**src/rtl/packet_parse.sv**
```systemverilog
// Receive-side parser for the generator's 32-bit word stream: rebuilds the packet
// metadata word, checks framing, and reports per-packet errors and counts.
module packet_parse #(
    parameter int unsigned PORT_CNT  = 4,
    parameter int unsigned CNT_WIDTH = 16
) (
    input  logic                 clk,
    input  logic                 reset,
    input  logic                 in_valid,
    input  logic                 in_sop,
    input  logic [31:0]          in_data,
    output logic                 meta_valid,
    output logic [31:0]          meta_out,
    output logic [3:0]           err,
    output logic [CNT_WIDTH-1:0] pkt_cnt,
    output logic [CNT_WIDTH-1:0] err_cnt
);

    typedef enum logic [2:0] {
        IDLE, DMAC_SND, TIME_FST, TIME_SND, SMAC_FST, SMAC_SND, PAYLOAD
    } state_t;

    function automatic logic [47:0] port_to_mac(input int unsigned p);
        return 48'h02AB_CD00_0000 + 48'(p);
    endfunction

    // Returns {hit, port}; one comparator per port.
    function automatic logic [2:0] mac_lookup(input logic [47:0] mac);
        logic [2:0] r;
        r = '0;
        for (int unsigned p = 0; p < PORT_CNT; p++) begin
            if (mac == port_to_mac(p)) r = {1'b1, p[1:0]};
        end
        return r;
    endfunction

    state_t                 state_q, state_d;
    logic [5:0]             len_q, len_d;
    logic [15:0]            mac_hi_q, mac_hi_d;
    logic [1:0]             dst_q, dst_d;
    logic [1:0]             src_q, src_d;
    logic [21:0]            time_q, time_d;
    logic [5:0]             rem_q, rem_d;
    logic                   pay_e_q, pay_e_d;
    logic                   fmt_e_q, fmt_e_d;
    logic                   mac_e_q, mac_e_d;
    logic                   meta_valid_q, meta_valid_d;
    logic [31:0]            meta_q, meta_d;
    logic [3:0]             err_q, err_d;
    logic [CNT_WIDTH-1:0]   pkt_cnt_q, pkt_cnt_d;
    logic [CNT_WIDTH-1:0]   err_cnt_q, err_cnt_d;
    logic [1:0]             rsync_q;
    logic                   acc;
    logic [2:0]             lookup;
    logic                   pay_now;

    // Reset asserts asynchronously but parsing only resumes once release is synchronised.
    always_ff @(posedge clk or negedge reset) begin
        if (!reset) rsync_q <= '0;
        else        rsync_q <= {rsync_q[0], 1'b1};
    end

    assign acc     = in_valid & rsync_q[1];
    assign lookup  = mac_lookup({mac_hi_q, in_data});
    assign pay_now = pay_e_q | (in_data != '1);

    always_comb begin
        state_d      = state_q;
        len_d        = len_q;
        mac_hi_d     = mac_hi_q;
        dst_d        = dst_q;
        src_d        = src_q;
        time_d       = time_q;
        rem_d        = rem_q;
        pay_e_d      = pay_e_q;
        fmt_e_d      = fmt_e_q;
        mac_e_d      = mac_e_q;
        meta_valid_d = 1'b0;
        meta_d       = meta_q;
        err_d        = err_q;
        pkt_cnt_d    = pkt_cnt_q;
        err_cnt_d    = err_cnt_q;

        if (acc) begin
            if (in_sop) begin
                // A sop outside IDLE closes the open packet as truncated, then starts afresh.
                if (state_q != IDLE) begin
                    meta_valid_d = 1'b1;
                    meta_d       = {src_q, dst_q, len_q, time_q};
                    err_d        = {pay_e_q, fmt_e_q, mac_e_q, 1'b1};
                    err_cnt_d    = err_cnt_q + CNT_WIDTH'(1);
                end
                len_d    = in_data[26:21];
                mac_hi_d = in_data[15:0];
                pay_e_d  = 1'b0;
                mac_e_d  = 1'b0;
                fmt_e_d  = (in_data[31:27] != '0) || (in_data[20:16] != '0);
                state_d  = DMAC_SND;
            end else begin
                unique case (state_q)
                    IDLE: ;
                    DMAC_SND: begin
                        dst_d   = lookup[2] ? lookup[1:0] : 2'd0;
                        mac_e_d = mac_e_q | ~lookup[2];
                        state_d = TIME_FST;
                    end
                    TIME_FST: begin
                        time_d  = in_data[21:0];
                        fmt_e_d = fmt_e_q | (in_data[31:22] != '0);
                        state_d = TIME_SND;
                    end
                    TIME_SND: begin
                        fmt_e_d = fmt_e_q | (in_data != '0);
                        state_d = SMAC_FST;
                    end
                    SMAC_FST: begin
                        fmt_e_d  = fmt_e_q | (in_data[31:16] != '0);
                        mac_hi_d = in_data[15:0];
                        state_d  = SMAC_SND;
                    end
                    SMAC_SND: begin
                        src_d   = lookup[2] ? lookup[1:0] : 2'd0;
                        mac_e_d = mac_e_q | ~lookup[2];
                        rem_d   = len_q;
                        state_d = PAYLOAD;
                    end
                    PAYLOAD: begin
                        pay_e_d = pay_now;
                        if (rem_q != '0) begin
                            rem_d = rem_q - 6'd1;
                        end else begin
                            meta_valid_d = 1'b1;
                            meta_d       = {src_q, dst_q, len_q, time_q};
                            err_d        = {pay_now, fmt_e_q, mac_e_q, 1'b0};
                            pkt_cnt_d    = pkt_cnt_q + CNT_WIDTH'(1);
                            if (pay_now || fmt_e_q || mac_e_q)
                                err_cnt_d = err_cnt_q + CNT_WIDTH'(1);
                            state_d      = IDLE;
                        end
                    end
                    default: state_d = IDLE;
                endcase
            end
        end
    end

    always_ff @(posedge clk or negedge reset) begin
        if (!reset) begin
            state_q      <= IDLE;
            len_q        <= '0;
            mac_hi_q     <= '0;
            dst_q        <= '0;
            src_q        <= '0;
            time_q       <= '0;
            rem_q        <= '0;
            pay_e_q      <= 1'b0;
            fmt_e_q      <= 1'b0;
            mac_e_q      <= 1'b0;
            meta_valid_q <= 1'b0;
            meta_q       <= '0;
            err_q        <= '0;
            pkt_cnt_q    <= '0;
            err_cnt_q    <= '0;
        end else begin
            state_q      <= state_d;
            len_q        <= len_d;
            mac_hi_q     <= mac_hi_d;
            dst_q        <= dst_d;
            src_q        <= src_d;
            time_q       <= time_d;
            rem_q        <= rem_d;
            pay_e_q      <= pay_e_d;
            fmt_e_q      <= fmt_e_d;
            mac_e_q      <= mac_e_d;
            meta_valid_q <= meta_valid_d;
            meta_q       <= meta_d;
            err_q        <= err_d;
            pkt_cnt_q    <= pkt_cnt_d;
            err_cnt_q    <= err_cnt_d;
        end
    end

    assign meta_valid = meta_valid_q;
    assign meta_out   = meta_q;
    assign err        = err_q;
    assign pkt_cnt    = pkt_cnt_q;
    assign err_cnt    = err_cnt_q;

endmodule

```
**config.mk**
```make
export PLATFORM = asap7
export DESIGN_NAME = packet_parse
export DESIGN_NICKNAME = d
export VERILOG_FILES = /design/src/rtl/packet_parse.sv
export SDC_FILE = /design/constraint.sdc
export NUM_CORES = 1
export LEC_CHECK = 0
export BUFFER_PORTS_ARGS = -buffer_cell BUFx2_ASAP7_75t_R
export CORE_ASPECT_RATIO = 0.9
export CORE_MARGIN = 0.75
export CORE_UTILIZATION = 42
export CORNER = BC
export CTS_BUF_LIST = BUFx2_ASAP7_75t_R
export DETAILED_ROUTE_END_ITERATION = 10
export HOLD_SLACK_MARGIN = 12.0
export RECOVER_POWER = 100
export SYNTH_ARGS = -nofsm -noshare
export SYNTH_HDL_FRONTEND = slang
export SYNTH_SLANG_ARGS = --single-unit
```
**constraint.sdc**
```tcl
# times in ps, capacitances in fF
create_clock -name clk -period 640 [get_ports clk]
set_input_delay 0 -clock clk [delete_from_list [all_inputs] [get_ports clk]]
set_output_delay 0 -clock clk [all_outputs]
set_load 2 [all_outputs]
```
==> results of run 1 <==
-- cells by family after synthesis --
group / Yosys count
simple gates: 195
flops: 131
compound gates: 123
buf+inv: 114
xor+xnor: 29
other cells: 1
-- path summary, 6_finish.rpt --
check / startpoint / to / slack (ps) / cells past startpoint
max: state_q[0] / meta_out[22] / 195 / 7
min: in_data[30] / fmt_e_q / 16 / 5
max reg2reg: state_q[0] / meta_out[22] / 195 / 7
min reg2reg: rsync_q[0] / rsync_q[1] / 32 / 1
max in group asynchronous: reset / pkt_cnt[2] / 497 / 8
min in group asynchronous: reset / time_q[8] / 39 / 7
-- stage by stage --
step | hold WS, ps | instances
floorplan | -16.9 | 724
global placement | 16.9 | 907
detailed placement | 17.3 | 907
CTS | 12.3 | 1121
global route | 12.1 | 1123
finish | 15.9 | 1123
-- final cells by class --
class | instances | share of cell area [%]
Sequential cell | 131 | 41.1
Multi-Input combinational cell | 347 | 29.0
Timing Repair Buffer | 292 | 17.6
Tie cell | 132 | 4.78
Inverter | 88 | 3.20
Tap cell | 102 | 2.46
Clock buffer | 19 | 1.15
Clock inverter | 12 | 0.700
-- tightest hold or removal path: cells and delay by family --
family,cells,cell delay [ps]
simple gates,4,59
buf+inv,1,12
-- cells in the final DEF (no fill, tap or decap), types with 12 or more instances in the layout --
cell type      n
OR3x1         23
TIEHIx1      132
AND4x1        12
AND3x1        15
AO21x1        60
OR4x1         21
XNOR2x2       21
BUFx2        311
NAND2x1       36
DFFASRHQNx1  131
INVx1         87
AND2x2        12
OA21x2        46
NOR2x1        51
-- routing by layer --
layer	vias up	global-route usage [%]	routed length, um
M7	-	0	0
M4	102	3.10	167
M6	2	0	0
M1	2649	-	-
M5	2	2.76	80
M2	3853	21.1	730
M3	387	20.3	1040
-- report_power, final --
group / total (mW) / internal [mW] / switching [mW]
combinational: 0.368 / 0.204 / 0.164
clock: 0.164 / 0.0479 / 0.116
sequential: 0.492 / 0.423 / 0.0694
-- sequential cells by signal, summed over array words and instances, names as in the netlist --
name        count
err_cnt        16
meta_valid      1
mac_hi_q       16
time_q         22
mac_e_q         1
err             4
pay_e_q         1
src_q           2
rem_q           6
len_q           6
rsync_q         2
meta_out       32
state_q         3
pkt_cnt        16
dst_q           2
fmt_e_q         1
-- repair_timing --
item | in CTS | in global routing
hold buffers | 183 | 2
hold endpoints to repair | 146 | 2
setup buffers | 0 | 0
==> results.yml, run 1 <==
yosys:
  synthCells: 593
  synthTopCellsByCount: "DFFASRHQNx1, INVx1, AO21x1"
  synth_comb_area_leader: "simple AND/OR/NAND/NOR gates"
  yosys.cell_count.top_type: "DFFASRHQNx1"
  ys_seq_elements: 131
  synthArstFlopShare_pct: 100
  yosysWarnings: 1
  ys.flop_type: "DFFASRHQNx1"
  synth-simple-area-share_pct: 20.0
  synth_cell_type_count: 36
  synth_compound_area_share_pct: 13.3
  syn_area_um2: 91.0
  avgSynthCellArea_um2: 0.153
  synth_top_area_share_pct: 54.6
  yosysTopAreaCell: "DFFASRHQNx1"
  synth_xor_area_share_pct: 5.22
  synth_area_leaders: "DFFASRHQNx1, AO21x1, OA21x2"
  yosysSeqAreaShare_pct: 54.6
  synthAdderAreaFrac_pct: 0
worst_setup_path:
  start_kind: "flip-flop"
  critPathSlowestCell: "INVx1"
  cp.required_ps: 684
  cpPeakStageDelay_ps: 129
  crit_arrival_ps: 489
  cp_max_fo: 49
  cp-end-kind: "flip-flop"
  path_class: "reg2reg"
  cp_top_family: "buffers and inverters"
  critical_path.n_buffers_inverters: 3
  worstPathCellList: "INVx1, OR3x1, OR3x1, AND2x2, INVx1, BUFx2, OA21x2"
clock_tree:
  cts.path.max_buffers: 2
  clockRootBuffer: "BUFx2"
  cts.sinks: 131
  clk_latency_ps: 58
  cts_max_level: 4
  cts_tree: "built"
  numCtsBuffers: 17
  clkTransAtPathRegs_ps: 27
final_layout:
  syn2layout_area_growth_pct: 32.8
  num-nets-final: 1045
  multiInputGateArea_um2: 35.0
  antenna_cells: 0
  stdcell_area_um2: 121
  register_area_um2: 49.7
  utilization_pct: 56.6
  nFillCells: 1220
  drive_gt1_share_pct: 40.5
global_route:
  grt_max_degree: 77
  grt_usage_pct: 9.67
  grt_pass1_vias: 6831
  grt_remaining_overflow: 0
  grt_pass1_wl_um: 3280
floorplanning:
  core_area_um2: 213
  row_count: 51
  die-height_um: 15.5
  dieArea_um2: 263
  die_w_um: 17.0
  io_pins: 105
  start_util_pct: 42.6
power_and_ir_drop:
  powerDensity_mw_per_mm2: 8470
  leakage_nw: 57.7
  peakVddDrop_mv: 2.63
  power_mw: 1.02
routing:
  wire_per_inst_um: 1.80
  drt_iter0_drc: 168
  drc: 0
  postRouteAntennaNets: 0
  detail_route.vias_per_cell: 6.23
  firstDrtPassIters: 4
  vias: 6995
  wl_um: 2020
sta:
  layout_setup_ws_ps: 195
  tns_ps: 0
  clock.fmax_ghz: 2.25
  slew_headroom_pct: 0.00651
  period_minus_slack_ps: 445
  rsz0062_at_grt: "no"
  tightest_slew_ps: 320
  maxSlewViolCount: 0
  fin_skew_ps: 4.96
  setup_viol: 0
  hold_viol_final: 0
  min_period_over_period_pct: 69.5
run:
  cap_viol_max_count: 1
hold_path:
  hold_class: "in2reg"
placed_design:
  portBuffers: 104
  post-place-ws_ps: 298
  place_area_um2: 105
  place_hpwl_um: 1330
  place.gp.congestion: 0.592
outcome:
  status: "finished with violations"
  violations: "max-capacitance violations"
Power figures use the tool's default switching activity.
==> run 2, diff against run 1 <==
Clock period 640 ps to 448 ps, I/O delays scaled along.
==> run 2 against run 1 <==
Against the previous run:
- the flow now finishes without violations
- first-iteration DRC count shrank 34%
- register-to-register slack lost 120 ps
- cell count grew 0.45%
- utilization grew 0.20 points
- sequential share of layout area shrank 0.15 points
- maximum frequency grew 19%
==> results.yml, run 2 (same netlist as run 1, synthesis figures left out) <==
power_and_ir_drop:
  leakage_nw: 58.1
  peakVddDrop_mv: 4.21
  powerDensity_mw_per_mm2: 12000
final_layout:
  largest_reg_flops: 32
  final_common_cell: "BUFx2"
  drive_gt1_share_pct: 40.9
  syn2layout_area_growth_pct: 33.3
  final_cell_mix: "BUFx2, TIEHIx1, DFFASRHQNx1, INVx1, AO21x1"
  nFillCells: 1174
  register_area_um2: 49.7
  multiInputGateArea_um2: 35.0
  stdcell_area_um2: 121
  utilization_pct: 56.8
  num-nets-final: 1051
  antenna_cells: 0
floorplanning:
  start_util_pct: 42.6
  row_count: 51
  io_pins: 105
  dieArea_um2: 263
  die_w_um: 17.0
  core_area_um2: 213
  die-height_um: 15.5
worst_setup_path:
  cp_max_fo: 29
  reg2reg_depth: 7
  reg2reg_from: "state_q[0]"
  crit_arrival_ps: 418
  path_class: "reg2reg"
  cp-end-kind: "flip-flop"
  reg2reg_slack_ps: 75
  start_kind: "flip-flop"
  cp.required_ps: 493
  r2r_end: "meta_out[8]"
placed_design:
  place.gp.congestion: 0.591
  portBuffers: 104
  place_hpwl_um: 1300
  post-place-ws_ps: 129
  place_area_um2: 105
sta:
  tns_ps: 0
  hold_viol_final: 0
  setup_viol: 0
  layout_setup_ws_ps: 75.2
  slew_headroom_pct: 24.3
  maxSlewViolCount: 0
  fin_skew_ps: 6.11
  period_minus_slack_ps: 373
  min_period_over_period_pct: 83.2
  tightest_slew_ps: 242
  clock.fmax_ghz: 2.68
  rsz0062_at_grt: "no"
outcome:
  status: "finished clean"
hold_path:
  worstHoldStart: "in_data[25]"
  min_to: "len_q[4]"
  hold_class: "in2reg"
  hold-path-cell-count: 7
clock_tree:
  cts_tree: "built"
  clkTransAtPathRegs_ps: 29
  cts_max_level: 4
  clockRootBuffer: "BUFx2"
  clk_latency_ps: 59
  cts.sinks: 131
  cts.path.max_buffers: 2
  numCtsBuffers: 17
global_route:
  grt_usage_pct: 9.38
  grt_pass1_wl_um: 3160
  grt_max_degree: 73
  grt_pass1_vias: 6542
  grt_remaining_overflow: 0
run:
  cap_viol_max_count: 0
routing:
  wl_m4_um: 169
  firstDrtPassIters: 4
  drt_iter0_drc: 111
  wire_per_inst_um: 1.74
  wl_m2_um: 712
  wl_um: 1970
  drc: 0
  route.m3.wl_um: 1000
  postRouteAntennaNets: 0
  detail_route.vias_per_cell: 6.24
  vias: 7036
## run 2: cell count changes in the layout (fill, tap and decap cells not counted), sizes merged
cell | previous run | this run
BUF | 311 | 318
INV | 100 | 98
## run 2: how the worst max path moves through the flow
stage | startpoint | end | slack, ps | cells after the start
final | state_q[0] | meta_out[8] | 75 | 7
after global routing | state_q[0] | meta_out[4] | 64 | 7
after CTS | state_q[0] | meta_out[30] | 126 | 7
after detailed placement | state_q[0] | meta_out[30] | 129 | 7
after global placement | state_q[0] | meta_out[28] | 134 | 7
after floorplan | rem_q[0] | meta_out[24] | 214 | 8
## run 2: layout make-up
cell class / count / area share [%]
Tap cell: 102 / 2.45
Clock buffer: 20 / 1.20
Inverter: 88 / 3.20
Multi-Input combinational cell: 347 / 28.9
Clock inverter: 10 / 0.625
Sequential cell: 131 / 41.0
Tie cell: 132 / 4.76
Timing Repair Buffer: 298 / 17.9
## run 2: power by group
group	switching (mW)	internal (mW)
clock	0.163	0.0706
sequential	0.100	0.604
combinational	0.232	0.290
total	0.495	0.964
## run 2: routing by layer
metal	track usage (%)	part of all wire, %
M3	19.3	51
M5	3.02	4.2
M7	0	0
M4	2.40	8.6
M2	21.3	36
M6	0	0
## run 2: critical path: stages (launching register included)
cell and delay, ps:
DFFASRHQNx1 68, INVx1 22, OR3x1 43, OR3x1 40
AND2x2 37, INVx2 51, BUFx2 50, OA21x2 26
## run 2: per-stage QoR
| stage | instances | power (mW) | hold WS, ps |
|---|---|---|---|
| floorplan | 724 | 1.03 | -16.9 |
| global placement | 908 | 1.16 | 17.3 |
| detailed placement | 908 | 1.16 | 17.5 |
| CTS | 1127 | 1.46 | 12.2 |
| global route | 1128 | 1.51 | 12.2 |
| finish | 1128 | 1.46 | 15.8 |
## run 2: what timing repair did
| item | in CTS | in global routing |
|---|---|---|
| setup buffers | 0 | 0 |
| endpoints found under the hold margin | 131 | 1 |
| resized for setup | 0 | 0 |
| hold buffers | 189 | 1 |
==> run 3, diff against run 2 <==
Settings changed: ABC_AREA set to 1, PLACE_DENSITY set to 0.65.
Clock period 448 ps to 330 ps, I/O delays scaled along.
==> run 3 against run 2 <==
Against the previous run:
- non-clock buffer count decreased by 1
- die area increased by 13%
- cell count increased by 14%
- utilization decreased by 1.9 points
- critical path depth increased by 3
- synthesized cell count increased by 24%
==> results.yml, run 3 <==
global_route:
  grt_max_degree: 65
  grt_remaining_overflow: 0
  grt_pass1_vias: 7447
  grt_usage_pct: 9.54
  grt_pass1_wl_um: 3590
routing:
  postRouteAntennaNets: 0
  wl_m4_um: 210
  wire_per_inst_um: 1.73
  vias: 7947
  highest_layer: "M5"
  firstDrtPassIters: 2
  drt_iter0_drc: 174
  wl_m2_um: 868
  drc: 0
  wl_um: 2230
  detail_route.vias_per_cell: 6.19
  route.m3.wl_um: 1080
final_layout:
  antenna_cells: 0
  num-nets-final: 1198
  largest_reg_flops: 32
  final_common_cell: "BUFx2"
  drive_gt1_share_pct: 37.1
  final_cell_mix: "BUFx2, TIEHIx1, DFFASRHQNx1, NAND2x1, INVx1"
  multiInputGateArea_um2: 47.3
  register_area_um2: 49.7
  nFillCells: 1384
  syn2layout_area_growth_pct: 29.6
floorplanning:
  row_count: 55
  die_w_um: 18.1
  start_util_pct: 42.4
  core_area_um2: 246
  dieArea_um2: 298
  io_pins: 105
  die-height_um: 16.4
sta:
  holdWs_ps: 17.7
  maxSlewViolCount: 0
  slew_headroom_pct: 16.5
  hold_viol_final: 0
  setup_viol: 0
  rsz0062_at_grt: "no"
  fin_skew_ps: 5.87
  period_minus_slack_ps: 301
  min_period_over_period_pct: 91.1
  tightest_slew_ps: 267
  tns_ps: 0
  clock.fmax_ghz: 3.33
placed_design:
  portBuffers: 104
  place_hpwl_um: 1500
  place.gp.congestion: 0.589
worst_setup_path:
  cp.required_ps: 377
  worstPathCellList: "INVx1, NAND2x2, BUFx2, INVx1, NAND2x1, OR2x2, OAI21x1, BUFx3, NAND2x1, OA21x2"
  path_class: "reg2reg"
  start_kind: "flip-flop"
  reg2reg_slack_ps: 29
  r2r_end: "meta_out[6]"
  critPathSlowestCell: "DFFASRHQNx1"
  crit_arrival_ps: 348
  cp_top_family: "buffers and inverters"
  reg2reg_depth: 10
  cp_max_fo: 52
  cpPeakStageDelay_ps: 42
  cp-end-kind: "flip-flop"
  reg2reg_from: "rsync_q[1]"
  critical_path.n_buffers_inverters: 4
yosys:
  synth_area_leaders: "DFFASRHQNx1, NAND2x1, NOR2x1"
  syn_area_um2: 104
  synth_top_area_share_pct: 47.6
  ys.flop_type: "DFFASRHQNx1"
  synthArstFlopShare_pct: 100
  synth_cell_type_count: 30
  avgSynthCellArea_um2: 0.141
  yosysWarnings: 1
  yosysSeqAreaShare_pct: 47.6
  synthCells: 738
  ys_seq_elements: 131
  yosysTopAreaCell: "DFFASRHQNx1"
  synthTopCellsByCount: "DFFASRHQNx1, NAND2x1, INVx1"
  yosys.cell_count.top_type: "DFFASRHQNx1"
hold_path:
  hold_class: "in2reg"
  worstHoldStart: "in_data[8]"
  min_to: "mac_hi_q[8]"
  hold-path-cell-count: 7
power_and_ir_drop:
  leakage_nw: 72.0
  powerDensity_mw_per_mm2: 12900
  peakVddDrop_mv: 3.88
clock_tree:
  cts.path.max_buffers: 2
  clk_latency_ps: 61
  cts.sinks: 131
  cts_tree: "built"
  cts_max_level: 4
  numCtsBuffers: 17
  clkTransAtPathRegs_ps: 29
  clockRootBuffer: "BUFx2"
outcome:
  status: "finished clean"
run:
  cap_viol_max_count: 0
run 3: cell count changes in the layout (fill, tap and decap cells not counted), moves of 20 or more:
| cell | before | now |
|---|---|---|
| INVx1 | 86 | 111 |
| NAND2x1 | 36 | 129 |
| NOR2x1 | 51 | 79 |
| OAI21x1 | 4 | 37 |
| OR3x1 | 23 | 3 |
| XNOR2x2 | 21 | 1 |
| XOR2x2 | 1 | 28 |
run 3: through the flow:
stage	total power [mW]	setup slack [ps]	instance area [um2]	cells	util (%)
floorplan	1.20	112	110	869	-
global placement	1.35	83.0	120	1069	48.7
detailed placement	1.36	79.3	120	1069	48.7
CTS	1.75	55.4	136	1282	55.1
global route	1.81	25.8	135	1284	54.9
finish	1.74	29.3	135	1284	54.9
run 3: layout make-up:
class / instances / share of cell area, %
Tap cell: 110 / 2.37
Timing Repair Buffer: 297 / 16.1
Multi-Input combinational cell: 472 / 35.0
Sequential cell: 131 / 36.8
Tie cell: 132 / 4.27
Inverter: 111 / 3.59
Clock buffer: 17 / 0.917
Clock inverter: 14 / 0.960
run 3: metal layers:
metal  vias to the layer above  global-route usage, %
M3                         425                   19.1
M5                           0                   2.66
M4                          75                   2.52
M6                           0                      0
M2                        4405                   22.6
M7                           -                      0
M1                        3042                      -
run 3: worst max path at each step:
stage                    start           to  slack (ps)  cells past startpoint
CTS                 rsync_q[1]       err[3]          55                     11
global placement    state_q[2]  meta_out[9]          83                      7
floorplan           state_q[2]  err_cnt[10]         112                      9
finish              rsync_q[1]  meta_out[6]          29                     10
detailed placement  state_q[2]  meta_out[8]          79                      7
global route        rsync_q[1]  meta_out[3]          26                     10
run 3: repair_timing:
item	4_1_cts	5_1_grt
hold buffers	182	2
resized for setup	0	0
setup buffers	0	0
endpoints found under the hold margin	136	2
run 3: cell families (layout without fill, tap and decap cells):
| kind of cell | after synthesis | after routing | share of synthesized area (%) |
|---|---|---|---|
| buffers and inverters | 134 | 439 | 6.54 |
| AND/OR/NAND/NOR | 296 | 296 | 26.8 |
| XOR/XNOR | 29 | 29 | 4.46 |
| AO/OA/AOI/OAI | 147 | 147 | 14.5 |
| flip-flops | 131 | 131 | 47.6 |
| other | 1 | 132 | 0.0419 |
run 3: worst min-delay path, stage by stage:
cell    delay (ps)
BUFx2           10
BUFx2           12
BUFx2           12
BUFx2           15
BUFx2           14
BUFx2           15
AO21x1          15
run 3: report_power, final:
group	leakage, nW	internal (mW)	switching (mW)	total (mW)
combinational	55.0	0.316	0.316	0.632
sequential	15.5	0.691	0.0849	0.776
clock	1.50	0.0933	0.243	0.336
total	72.0	1.10	0.644	1.74
